===== src/rtl/pxl_raster_tx_if.sv =====
// Pixel stream carrying one pixel per handshake plus the frame geometry.
// The master side is the producer and the slave side is the consumer (e.g. the image resizer input).
interface pxl_raster_tx_if #(
   parameter int PXL_PRIM_COLOR_W   = 8,
   parameter int PXL_PRIM_COLOR_NUM = 3,
   parameter int IMG_WIDTH_IDX_W    = 11,
   parameter int IMG_HEIGHT_IDX_W   = 10
);
   logic [PXL_PRIM_COLOR_W-1:0] PxlData [PXL_PRIM_COLOR_NUM];
   logic [IMG_WIDTH_IDX_W-1:0]  PxlX;
   logic [IMG_HEIGHT_IDX_W-1:0] PxlY;
   logic [IMG_WIDTH_IDX_W-1:0]  ImgWidth;
   logic [IMG_HEIGHT_IDX_W-1:0] ImgHeight;
   logic                        PxlVld;
   logic                        PxlRdy;

   modport master (
      output PxlData, PxlX, PxlY, ImgWidth, ImgHeight, PxlVld,
      input  PxlRdy
   );

   modport slave (
      input  PxlData, PxlX, PxlY, ImgWidth, ImgHeight, PxlVld,
      output PxlRdy
   );
endinterface


===== src/rtl/pxl_raster_tx.sv =====
// Raster-scan pixel transmitter: streams a stored frame from a 1-cycle-latency memory
// through a 2-entry prefetch buffer so the output can sustain one pixel per cycle.
module pxl_raster_tx #(
   parameter int PXL_PRIM_COLOR_W   = 8,
   parameter int PXL_PRIM_COLOR_NUM = 3,
   parameter int IMG_WIDTH_IDX_W    = 11,
   parameter int IMG_HEIGHT_IDX_W   = 10,
   parameter int MEM_ADDR_W         = 21
) (
   input  logic                                         Clk,
   input  logic                                         Reset,
   input  logic                                         Start,
   input  logic [IMG_WIDTH_IDX_W-1:0]                   CfgWidth,
   input  logic [IMG_HEIGHT_IDX_W-1:0]                  CfgHeight,
   input  logic [MEM_ADDR_W-1:0]                        CfgBaseAddr,
   output logic                                         Busy,
   output logic                                         Done,
   output logic                                         MemRdEn,
   output logic [MEM_ADDR_W-1:0]                        MemRdAddr,
   input  logic [PXL_PRIM_COLOR_NUM*PXL_PRIM_COLOR_W-1:0] MemRdData,
   pxl_raster_tx_if.master                              Pxl
);
   localparam int DataW = PXL_PRIM_COLOR_NUM * PXL_PRIM_COLOR_W;

   typedef enum logic [1:0] {StIdle, StRun, StDone} stateT;

   stateT                       state, stateNxt;
   logic [IMG_WIDTH_IDX_W-1:0]  latWidth, lastX, rdX, outX;
   logic [IMG_HEIGHT_IDX_W-1:0] latHeight, lastY, rdY, outY;
   logic [MEM_ADDR_W-1:0]       rdAddr;
   logic                        rdActive, rdInFlight;
   logic [DataW-1:0]            bufMem [2];
   logic [DataW-1:0]            bufHead;
   logic                        bufWrPtr, bufRdPtr;
   logic [1:0]                  bufCnt, occTotal;
   logic                        startAcc, pop, lastPxl, creditOk;

   assign startAcc = (state == StIdle) && Start;
   assign lastX    = latWidth - IMG_WIDTH_IDX_W'(1);
   assign lastY    = latHeight - IMG_HEIGHT_IDX_W'(1);
   assign pop      = Pxl.PxlVld && Pxl.PxlRdy;
   assign lastPxl  = (outX == lastX) && (outY == lastY);
   // Buffered plus in-flight words never exceed two; a same-cycle pop frees the slot the new read needs.
   assign occTotal = bufCnt + {1'b0, rdInFlight};
   assign creditOk = (occTotal < 2'd2) || ((occTotal == 2'd2) && pop);

   always_ff @(posedge Clk or negedge Reset) begin
      if (!Reset) state <= StIdle;
      else        state <= stateNxt;
   end

   // NOTE: every output of this block gets a default first so no path leaves it unassigned (no latch).
   always_comb begin
      stateNxt = state;
      Busy     = 1'b0;
      Done     = 1'b0;
      MemRdEn  = 1'b0;
      unique case (state)
         StIdle: begin
            if (Start)
               stateNxt = ((CfgWidth == '0) || (CfgHeight == '0)) ? StDone : StRun;
         end
         StRun: begin
            Busy    = 1'b1;
            MemRdEn = rdActive && creditOk;
            if (pop && lastPxl) stateNxt = StDone;
         end
         StDone: begin
            Busy     = 1'b1;
            Done     = 1'b1;
            stateNxt = StIdle;
         end
         default: stateNxt = StIdle;
      endcase
   end

   // NOTE: sequential state uses non-blocking assignments so every register sees pre-edge values.
   always_ff @(posedge Clk or negedge Reset) begin
      if (!Reset) begin
         latWidth  <= '0;
         latHeight <= '0;
         rdX       <= '0;
         rdY       <= '0;
         rdAddr    <= '0;
         rdActive  <= 1'b0;
         outX      <= '0;
         outY      <= '0;
      end else if (startAcc) begin
         latWidth  <= CfgWidth;
         latHeight <= CfgHeight;
         rdX       <= '0;
         rdY       <= '0;
         rdAddr    <= CfgBaseAddr;
         rdActive  <= (CfgWidth != '0) && (CfgHeight != '0);
         outX      <= '0;
         outY      <= '0;
      end else begin
         if (MemRdEn) begin
            rdAddr <= rdAddr + MEM_ADDR_W'(1);
            if (rdX == lastX) begin
               rdX <= '0;
               if (rdY == lastY) rdActive <= 1'b0;
               else              rdY      <= rdY + IMG_HEIGHT_IDX_W'(1);
            end else begin
               rdX <= rdX + IMG_WIDTH_IDX_W'(1);
            end
         end
         if (pop) begin
            if (outX == lastX) begin
               outX <= '0;
               outY <= lastPxl ? '0 : outY + IMG_HEIGHT_IDX_W'(1);
            end else begin
               outX <= outX + IMG_WIDTH_IDX_W'(1);
            end
         end
      end
   end

   // NOTE: the two buffer words are reset because PxlData must read zero while in reset.
   always_ff @(posedge Clk or negedge Reset) begin
      if (!Reset) begin
         bufMem[0]  <= '0;
         bufMem[1]  <= '0;
         bufWrPtr   <= 1'b0;
         bufRdPtr   <= 1'b0;
         bufCnt     <= '0;
         rdInFlight <= 1'b0;
      end else begin
         rdInFlight <= MemRdEn;
         if (rdInFlight) begin
            bufMem[bufWrPtr] <= MemRdData;
            bufWrPtr         <= ~bufWrPtr;
         end
         if (pop) bufRdPtr <= ~bufRdPtr;
         bufCnt <= bufCnt + {1'b0, rdInFlight} - {1'b0, pop};
      end
   end

   assign MemRdAddr     = rdAddr;
   assign Pxl.ImgWidth  = latWidth;
   assign Pxl.ImgHeight = latHeight;
   assign Pxl.PxlX      = outX;
   assign Pxl.PxlY      = outY;
   assign Pxl.PxlVld    = (bufCnt != 2'd0);

   always_comb begin
      bufHead = bufMem[bufRdPtr];
      for (int i = 0; i < PXL_PRIM_COLOR_NUM; i++)
         Pxl.PxlData[i] = bufHead[i*PXL_PRIM_COLOR_W +: PXL_PRIM_COLOR_W];
   end
endmodule


===== src/flat_wrapper.sv =====
// flat-port wrapper written by rule: the top's interface ports become plain ports
module pxl_raster_tx_flat 
#(
   parameter int PXL_PRIM_COLOR_W   = 8,
   parameter int PXL_PRIM_COLOR_NUM = 3,
   parameter int IMG_WIDTH_IDX_W    = 11,
   parameter int IMG_HEIGHT_IDX_W   = 10,
   parameter int MEM_ADDR_W         = 21
)
  (Clk, Reset, Start, CfgWidth, CfgHeight, CfgBaseAddr, Busy, Done, MemRdEn, MemRdAddr, MemRdData, Pxl_PxlData, Pxl_PxlX, Pxl_PxlY, Pxl_ImgWidth, Pxl_ImgHeight, Pxl_PxlVld, Pxl_PxlRdy);
  pxl_raster_tx_if #(.PXL_PRIM_COLOR_W(PXL_PRIM_COLOR_W), .PXL_PRIM_COLOR_NUM(PXL_PRIM_COLOR_NUM), .IMG_WIDTH_IDX_W(IMG_WIDTH_IDX_W), .IMG_HEIGHT_IDX_W(IMG_HEIGHT_IDX_W)) Pxl_i ();
  input  logic Clk;
  input  logic Reset;
  input  logic Start;
  input  logic [IMG_WIDTH_IDX_W-1:0] CfgWidth;
  input  logic [IMG_HEIGHT_IDX_W-1:0] CfgHeight;
  input  logic [MEM_ADDR_W-1:0] CfgBaseAddr;
  output logic Busy;
  output logic Done;
  output logic MemRdEn;
  output logic [MEM_ADDR_W-1:0] MemRdAddr;
  input  logic [PXL_PRIM_COLOR_NUM*PXL_PRIM_COLOR_W-1:0] MemRdData;
  output wire logic [$bits(Pxl_i.PxlData)-1:0] Pxl_PxlData;
  output wire logic [$bits(Pxl_i.PxlX)-1:0] Pxl_PxlX;
  output wire logic [$bits(Pxl_i.PxlY)-1:0] Pxl_PxlY;
  output wire logic [$bits(Pxl_i.ImgWidth)-1:0] Pxl_ImgWidth;
  output wire logic [$bits(Pxl_i.ImgHeight)-1:0] Pxl_ImgHeight;
  output wire logic [$bits(Pxl_i.PxlVld)-1:0] Pxl_PxlVld;
  input wire logic [$bits(Pxl_i.PxlRdy)-1:0] Pxl_PxlRdy;
  assign Pxl_PxlData = {>>{Pxl_i.PxlData}};
  assign Pxl_PxlX = Pxl_i.PxlX;
  assign Pxl_PxlY = Pxl_i.PxlY;
  assign Pxl_ImgWidth = Pxl_i.ImgWidth;
  assign Pxl_ImgHeight = Pxl_i.ImgHeight;
  assign Pxl_PxlVld = Pxl_i.PxlVld;
  assign Pxl_i.PxlRdy = Pxl_PxlRdy;
  pxl_raster_tx #(.PXL_PRIM_COLOR_W(PXL_PRIM_COLOR_W), .PXL_PRIM_COLOR_NUM(PXL_PRIM_COLOR_NUM), .IMG_WIDTH_IDX_W(IMG_WIDTH_IDX_W), .IMG_HEIGHT_IDX_W(IMG_HEIGHT_IDX_W), .MEM_ADDR_W(MEM_ADDR_W)) u_core (.Clk(Clk), .Reset(Reset), .Start(Start), .CfgWidth(CfgWidth), .CfgHeight(CfgHeight), .CfgBaseAddr(CfgBaseAddr), .Busy(Busy), .Done(Done), .MemRdEn(MemRdEn), .MemRdAddr(MemRdAddr), .MemRdData(MemRdData), .Pxl(Pxl_i));
endmodule

===== config.mk =====
export PLATFORM = asap7
export DESIGN_NAME = pxl_raster_tx_flat
export DESIGN_NICKNAME = d
export VERILOG_FILES = /design/src/rtl/pxl_raster_tx_if.sv /design/src/rtl/pxl_raster_tx.sv /design/src/flat_wrapper.sv
export SDC_FILE = /design/constraint.sdc
export NUM_CORES = 1
export LEC_CHECK = 0
export BUFFER_PORTS_ARGS = -buffer_cell BUFx2_ASAP7_75t_R
export CAP_MARGIN = 15
export CORE_MARGIN = 1
export CORE_UTILIZATION = 50
export CORNER = TC
export DETAILED_ROUTE_END_ITERATION = 8
export HOLD_SLACK_MARGIN = 3.0
export PLACE_DENSITY_LB_ADDON = 0.3
export SLEW_MARGIN = 40
export SYNTH_ARGS = -nofsm -noshare
export SYNTH_HDL_FRONTEND = slang
export SYNTH_SLANG_ARGS = --single-unit

===== constraint.sdc =====
# times in ps, capacitances in fF
create_clock -name Clk -period 470 [get_ports Clk]
set_clock_uncertainty 20 [all_clocks]
set_input_delay 47 -clock Clk [delete_from_list [all_inputs] [get_ports Clk]]
set_output_delay 47 -clock Clk [all_outputs]
set_load 2 [all_outputs]

### Word level (Yosys, flattened, before mapping)

Cells that the tools add are included.

* RAM bits: 0
* output and inout port bits: 91
* memory bits (read-only): 0
* flip-flop bits (word level): 140
* latch bits: 0
* logic and storage cells: 101
* memories: 0

* reductions and logical operators: 26
* mux-type cells: 33
* multiply operators: 0
* eq/ne operators: 10
* add/sub/neg operators: 9
* magnitude comparators: 4
* bitwise logic cells: 4
* div/mod/pow operators: 0
* shifts and indexed selects: 0

Operator list (number)
* 2-to-1 mux 24 bit: 4
* 2-to-1 mux 10 bit: 8
* 2-to-1 mux 11 bit: 6
* bitwise mux 48 bit: 1
* 2-to-1 mux 21 bit: 2
* demux 24 bit (select 1 bit): 1
* adder 11 x 1 -> 11 bit, second input constant: 2
* equality test 11 bit: 2
* adder 21 x 1 -> 21 bit, second input constant: 1
* adder 10 x 1 -> 10 bit, second input constant: 2
* equality test 10 bit: 2
* nonzero test 2 bit: 6
* logical NOT 11 bit: 1
* nonzero test 11 bit: 1
* subtractor 11 x 1 -> 11 bit, second input constant: 1
* logical NOT 10 bit: 1
* nonzero test 10 bit: 1
* subtractor 10 x 1 -> 10 bit, second input constant: 1
* logical AND 1 bit: 8
* 2-to-1 mux 1 bit: 7
* 2-to-1 mux 2 bit: 3
* AND reduction 3 bit: 2
* equality test 2 bit, second input constant: 2
* >= comparator 2 bit, second input constant: 2
* other kinds (14): 19

### Longest topological paths before layout

Gate-level depths: netlist of run 1.

* depth in word-level cells: 8
* mapped depth: 12
* gate-level depth less buffers: 8

### Worst setup path after synthesis of run 1

Ideal clock, no wire load.

* kind: register to register
* from: reg u_core.latWidth[2], in the netlist u_core.Pxl.ImgWidth[2]
* to: reg u_core.rdY[0]
* arrival time: 403.1 ps
* library setup time: 18.8 ps
* setup slack: 28.1 ps
* period minus slack after synthesis: 441.9 ps
* path buffers: 2
* cell stages (with the launch flop): 11
* cells stage by stage: DFFASRHQNx1 > AND4x2 > BUFx6f > AND4x2 > XNOR2x2 > AO21x1 > OR4x1 > OR4x1 > BUFx2 > XOR2x2 > AND2x2

* longest elaborated chain between the ends: 4

Ends and longest elaborated chain
* from (decl): RTL line pxl_raster_tx.sv:28 `logic [IMG_WIDTH_IDX_W-1:0] latWidth, lastX, rdX, outX;`
* from (signal assigned): RTL line pxl_raster_tx.sv:89 `latWidth <= CfgWidth;`
* subtractor 11 x 1 -> 11 bit: RTL line pxl_raster_tx.sv:39 `assign lastX = latWidth - IMG_WIDTH_IDX_W'(1);`
* equality test 11 bit: RTL line pxl_raster_tx.sv:100 `if (rdX == lastX) begin`
* nonzero test 2 bit (no source line)
* AND reduction 3 bit (no source line)
* to (signal assigned): RTL line pxl_raster_tx.sv:103 `else rdY <= rdY + IMG_HEIGHT_IDX_W'(1);`
* to (decl): RTL line pxl_raster_tx.sv:29 `logic [IMG_HEIGHT_IDX_W-1:0] latHeight, lastY, rdY, outY;`

No other way between the ends.
A chain may end at the register's enable or synchronous reset.

### Final worst setup path of run 1

* from: reg u_core.latWidth[4], in the netlist u_core.Pxl.ImgWidth[4]
* to: reg u_core.rdY[5]

The elaborated chain is that of the path after synthesis.

==> reports/qor.yml, run 1 <==
status: "completed"
worst-path-buf-inv: 0
die_area_sq_um: 325.1
synth_seq_cells: 140
fmax_mhz: 2233
critPathMostFrequentCell: "OR4x1"
fin_area_sq_um: 168.2
h-tree-depth: 4
finalNonFillerCells: 1561
dieHeight_um: 18.03
grt_remaining_overflow: 0
power_mw: 2.005
hold_ws_ps: 5.941
dp_hpwl_um: 2053
row_count: 59
grt_max_degree: 62
p_leak_nw: 123.1
clock_path_buffers: 2
drc_errors: 0
worst_ep_required_time_ps: 515
post_drt_wl_per_cell_um: 1.884
track_usage_pct: 11.00
drt_iter0_drc: 210
grt_pass1_vias: 9790
cp_top_family: "simple AND/OR/NAND/NOR gates"
syn-instance-count: 948
cp_max_fo: 7
diodes: 0
syn-mean-instance-area_sq_um: 0.1355
die_width_um: 18.03
drt-pass1-iter-count: 3
layout-drive-gt1-share_pct: 41.86
period_minus_slack_ps: 447.8
ir_drop_v: 0.005693
yosysWarnings: 1
setup_viol: 0
cts_tree: "built"
powerDensity_nw_per_um2: 11920
synth_common_cells: "140 x DFFASRHQNx1, 133 x AO21x1, 117 x INVx1"
cp-end-kind: "register"
synthTopCellsByArea: "DFFASRHQNx1 41%, AO21x1 9.1%, NOR2x1 5.3%, XNOR2x2 5.1%, INVx1 4.0%"
root_buffer: "BUFx4"
port_buffers: 160
viasPerCell: 6.669
critPathArrivalTime_ps: 492
tightest_slew_ps: 155.1
grt_pass1_wl_um: 4703
fill_cells: 1288
numClockSinks: 140
synth_top_area_cell: "DFFASRHQNx1"
cpPeakStageDelay_ps: 83
place_inst: 1336
slew_viol_final: 0
pin_count: 161
yosysTopAreaCellShare_pct: 41.30
post_dp_cell_area_sq_um: 147.6
drv_cap: 0
vias: 10410
finish.net_count: 1500
ant_nets: 0
slowest_stage: "DFFASRHQNx1"
clk_pin_slew_worst_paths_ps: 17
dp_slack_ps: 34.42
rsz0062_at_grt: "no"
post-route-period-util_pct: 95.27
place_congestion: 0.5612
cts_made_buffers: 17
hold_class: "primary input to register"
hold_violations: 0
slew_headroom_pct: 51.53
yosysMostFrequentCell: "DFFASRHQNx1"
insertion_delay_ps: 89
fin_ws_ps: 22.25
synth_ff_type: "DFFASRHQNx1"
crit_path_cell_trace: "AND4x1 > NAND3x2 > XNOR2x1 > OR4x1 > OR4x2 > OR4x1 > OAI21x1 > AND3x2"
critPathKind: "register to register"
synth_seq_area_share_pct: 41.30
area_delta_synth_final_pct: 30.87
routed_wl_um: 2941
cp-start-kind: "register"
tns_ps: 0
synth-async-reset-ratio_pct: 100.0
yosysUniqueCellTypes: 41
syn_area_sq_um: 128.5
fin_util_pct: 66.04
start_util_pct: 50.46
core_area_sq_um: 254.6
[routing by layer]
metal	vias up	track usage, %	routed length [um]
M4	82	3.252	308
M5	0	2.142	64
M7	-	0	0
M6	0	0	0
M3	651	23.37	1512
M1	3994	-	-
M2	5684	24.92	1055
[worst register-to-register path: stages (launching register included)]
cell and delay, ps:
DFFASRHQNx1 83, AND4x1 69, NAND3x2 24, XNOR2x1 27, OR4x1 37, OR4x2 60, OR4x1 56, OAI21x1 17
AND3x2 30
[worst paths after layout]
kind / slack [ps] / from / to / cells past startpoint
worst max-delay path: 22 / u_core.Pxl.ImgWidth[4] / u_core.rdY[5] / 8
worst min-delay path: 6 / MemRdData[0] / u_core.bufMem[24] / 4
worst max register to register: 22 / u_core.Pxl.ImgWidth[4] / u_core.rdY[5] / 8
worst min register to register: 41 / u_core.Pxl.PxlY[7] / u_core.Pxl.PxlY[7] / 1
max in group asynchronous: 353 / Reset / u_core.Pxl.ImgHeight[0] / 5
min in group asynchronous: 12 / Reset / u_core.bufMem[7] / 5
[kinds of logic after synthesis]
group	share of synthesized area [%]
XOR/XNOR	8.136
buffers and inverters	7.512
AO/OA/AOI/OAI	19.22
other	0.03404
AND/OR/NAND/NOR	23.79
flip-flops	41.30
[power by group]
group / internal, mW / leakage [nW] / switching [mW]
Sequential: 0.469 / 23.0 / 0.126
Clock: 0.176 / 7.21 / 0.173
Combinational: 0.557 / 92.9 / 0.504
[registers in the layout, indices dropped and copies added, names as in the netlist]
signal	cells
u_core.bufMem	48
u_core.MemRdAddr	21
u_core.Pxl.ImgWidth	11
u_core.Pxl.PxlX	11
u_core.rdX	11
u_core.Pxl.ImgHeight	10
u_core.Pxl.PxlY	10
u_core.rdY	10
u_core.bufCnt	2
u_core.state	2
u_core.bufRdPtr	1
u_core.bufWrPtr	1
u_core.rdActive	1
u_core.rdInFlight	1
[cell usage in the layout, fill, tap and decap left out, types with 3 or more instances in the layout]
master / count
AND3x1: 31
OR5x1: 3
INVx6: 3
OAI22x1: 10
BUFx2: 348
INVx5: 3
CKINVDCx5p33: 4
DFFASRHQNx1: 140
AND5x1: 5
AOI21x1: 8
BUFx6f: 3
AND2x2: 47
INVx1: 117
XOR2x2: 22
AOI211x1: 5
BUFx3: 25
TIEHIx1: 140
BUFx10: 16
OAI21x1: 18
NAND2x1: 44
AND4x1: 16
OA21x2: 44
AO32x1: 13
OR3x1: 47
NAND3x1: 3
NOR3x1: 7
OR2x2: 18
XNOR2x2: 41
OA211x2: 10
OR4x1: 19
AO21x1: 132
NOR2x1: 78
[cell type report]
class	instances	area (sq um)	share of cell area, %
timing repair buffer	378	28.27	16.81
clock buffer	18	3.543	2.107
tap	118	3.441	2.046
multi-input combinational	635	65.74	39.09
tie	140	6.124	3.641
clock inverter	14	2.799	1.665
sequential	140	53.07	31.56
inverter	118	5.176	3.078
[timing repair]
action / in CTS / in global routing
gates cloned: 0 / 0
hold endpoints to repair: 153 / 17
setup buffers: 2 / 1
setup endpoints to repair: 1 / 1
hold buffers: 188 / 2
Note: power is estimated with default switching activity, not from simulation.
==> inputs of run 2 (changes only) <==
==> constraint.sdc (replaced) <==
# times in ps, capacitances in fF
create_clock -name Clk -period 410 [get_ports Clk]
set_clock_uncertainty 20 [all_clocks]
set_input_delay 41 -clock Clk [delete_from_list [all_inputs] [get_ports Clk]]
set_output_delay 41 -clock Clk [all_outputs]
set_load 2 [all_outputs]
==> reports/qor.yml, run 2 (synthesized netlist as in run 1, its figures left out) <==
min_path_cells: 5  # was 4
final_common_cell: "BUFx2"  # unchanged
p_leak_nw: 133.4  # was 123.1 nW
top_register: "u_core.bufMem"  # unchanged
cp-end-kind: "register"  # unchanged
cts_tree: "built"  # unchanged
drt_iter0_drc: 237  # was 210
slew_viol_final: 0  # unchanged
slew_headroom_pct: 47.73  # was 51.53%
crit_path_cell_trace: "AND4x2 > AND4x2 > XNOR2x2 > AO21x1 > OR4x2 > OR4x1 > OAI21x1 > AND3x2"  # was AND4x1 > NAND3x2 > XNOR2x1 > OR4x1 > OR4x2 > OR4x1 > OAI21x1 > AND3x2
layout-drive-gt1-share_pct: 45.05  # was 41.86%
die_width_um: 18.03  # unchanged
path_depth: 8  # unchanged
critPathArrivalTime_ps: 454  # was 492 ps
diodes: 0  # unchanged
numClockSinks: 140  # unchanged
drv_cap: 0  # unchanged
cp_max_fo: 7  # unchanged
critPathKind: "register to register"  # unchanged
track_usage_pct: 11.02  # was 11.00%
hold_violations: 0  # unchanged
ant_nets: 0  # unchanged
worst-path-buf-inv: 0  # unchanged
finish.net_count: 1573  # was 1500
grt_pass1_vias: 9910  # was 9790
routed_wl_um: 3021  # was 2941 um
fmax_mhz: 2459  # was 2233 MHz
post-route-period-util_pct: 99.20  # was 95.27%
viasPerCell: 6.605  # was 6.669
rr_worst_depth: 8  # unchanged
hold_class: "primary input to register"  # unchanged
rsz0062_at_grt: "yes"  # was no
drt-pass1-iter-count: 4  # was 3
dieHeight_um: 18.03  # unchanged
root_buffer: "BUFx4"  # unchanged
critPathMostFrequentCell: "AND4x2"  # was OR4x1
insertion_delay_ps: 88  # was 89 ps
hold_ws_ps: 4.738  # was 5.941 ps
powerDensity_nw_per_um2: 13540  # was 11920 nW/um^2
worst_ep_required_time_ps: 458  # was 515 ps
dp_hpwl_um: 2049  # was 2053 um
cpPeakStageDelay_ps: 61  # was 83 ps
h-tree-depth: 4  # unchanged
vias: 10790  # was 10410
ir_drop_v: 0.007025  # was 0.005693 V
pin_count: 161  # unchanged
period_minus_slack_ps: 406.7  # was 447.8 ps
place_congestion: 0.5541  # was 0.5612
drc_errors: 0  # unchanged
core_area_sq_um: 254.6  # unchanged
tightest_slew_ps: 167.3  # was 155.1 ps
mostFrequentLayoutCells: "378 x BUFx2, 140 x DFFASRHQNx1, 140 x TIEHIx1"  # was 348 x BUFx2, 140 x DFFASRHQNx1, 140 x TIEHIx1
clk_pin_slew_worst_paths_ps: 20  # was 17 ps
grt_remaining_overflow: 0  # unchanged
grt_pass1_wl_um: 4736  # was 4703 um
cp-start-kind: "register"  # unchanged
clock_path_buffers: 2  # unchanged
grt_max_degree: 69  # was 62
area_delta_synth_final_pct: 36.32  # was 30.87%
start_util_pct: 50.46  # unchanged
slowest_stage: "DFFASRHQNx1"  # unchanged
post_drt_wl_per_cell_um: 1.849  # was 1.884 um
largest_reg_flops: 48  # unchanged
port_buffers: 160  # unchanged
power_mw: 2.372  # was 2.005 mW
row_count: 59  # unchanged
setup_viol: 0  # unchanged
status: "completed"  # unchanged
die_area_sq_um: 325.1  # unchanged
cp_top_family: "simple AND/OR/NAND/NOR gates"  # unchanged
cts_made_buffers: 17  # unchanged
## run 2: final timing paths
| path | startpoint | to | slack, ps |
|---|---|---|---|
| hold / removal | CfgBaseAddr[3] | u_core.MemRdAddr[3] | 5 |
| max in group asynchronous | Reset | u_core.Pxl.ImgHeight[4] | 298 |
| setup reg to reg | u_core.Pxl.ImgWidth[1] | u_core.rdY[5] | 3 |
| min in group asynchronous | Reset | u_core.MemRdAddr[7] | 11 |
| hold reg to reg | u_core.Pxl.PxlY[7] | u_core.Pxl.PxlY[7] | 41 |
| setup / recovery | u_core.Pxl.ImgWidth[1] | u_core.rdY[5] | 3 |
## run 2: power by group
part / internal [mW] / total (mW) / switching [mW]
logic: 0.684 / 1.29 / 0.607
registers: 0.537 / 0.666 / 0.129
clock network: 0.208 / 0.415 / 0.207
## run 2: what timing repair did
item	4_1_cts	5_1_grt
setup buffers	3	11
pin swaps	4	8
hold buffers	191	30
hold endpoints to repair	160	30
setup endpoints to repair	6	18
## run 2: cell type report
type | instances | area, sq um
Fill cell | 1221 | 79.46
Sequential cell | 140 | 53.07
Clock buffer | 18 | 3.572
Inverter | 118 | 5.205
Tap cell | 118 | 3.441
Clock inverter | 14 | 3.237
Timing Repair Buffer | 451 | 34.57
Multi-Input combinational cell | 635 | 65.95
Tie cell | 140 | 6.124
## run 2: metal layers
layer / vias up / global-route usage (%) / wire length (um)
M6: 0 / 0 / 0
M5: 0 / 2.615 / 80
M2: 5832 / 24.96 / 1062
M3: 712 / 22.87 / 1522
M4: 109 / 3.529 / 355
M7: - / 0 / 0
M1: 4140 / - / -
## run 2: worst reg2reg max path, stage delays in order, from the launching register on
cell         delay, ps
DFFASRHQNx1         61
AND4x2              46
AND4x2              42
XNOR2x2             36
AO21x1              26
OR4x2               57
OR4x1               54
OAI21x1             17
AND3x2              30
## run 2: stage by stage
stage / worst slack [ps] / utilization, % / cell area, sq um / std cells / TNS (ps)
2_1_floorplan: -24.37 / - / 134.6 / 1087 / -220.5
3_3_place_gp: -1.014 / 59.12 / 150.5 / 1367 / -1.014
3_5_place_dp: -6.725 / 59.12 / 150.5 / 1367 / -12.28
4_1_cts: -0.8658 / 67.51 / 171.9 / 1593 / -0.8658
5_1_grt: -4.842 / 68.79 / 175.2 / 1634 / -15.02
6_report: 3.265 / 68.79 / 175.2 / 1634 / 0
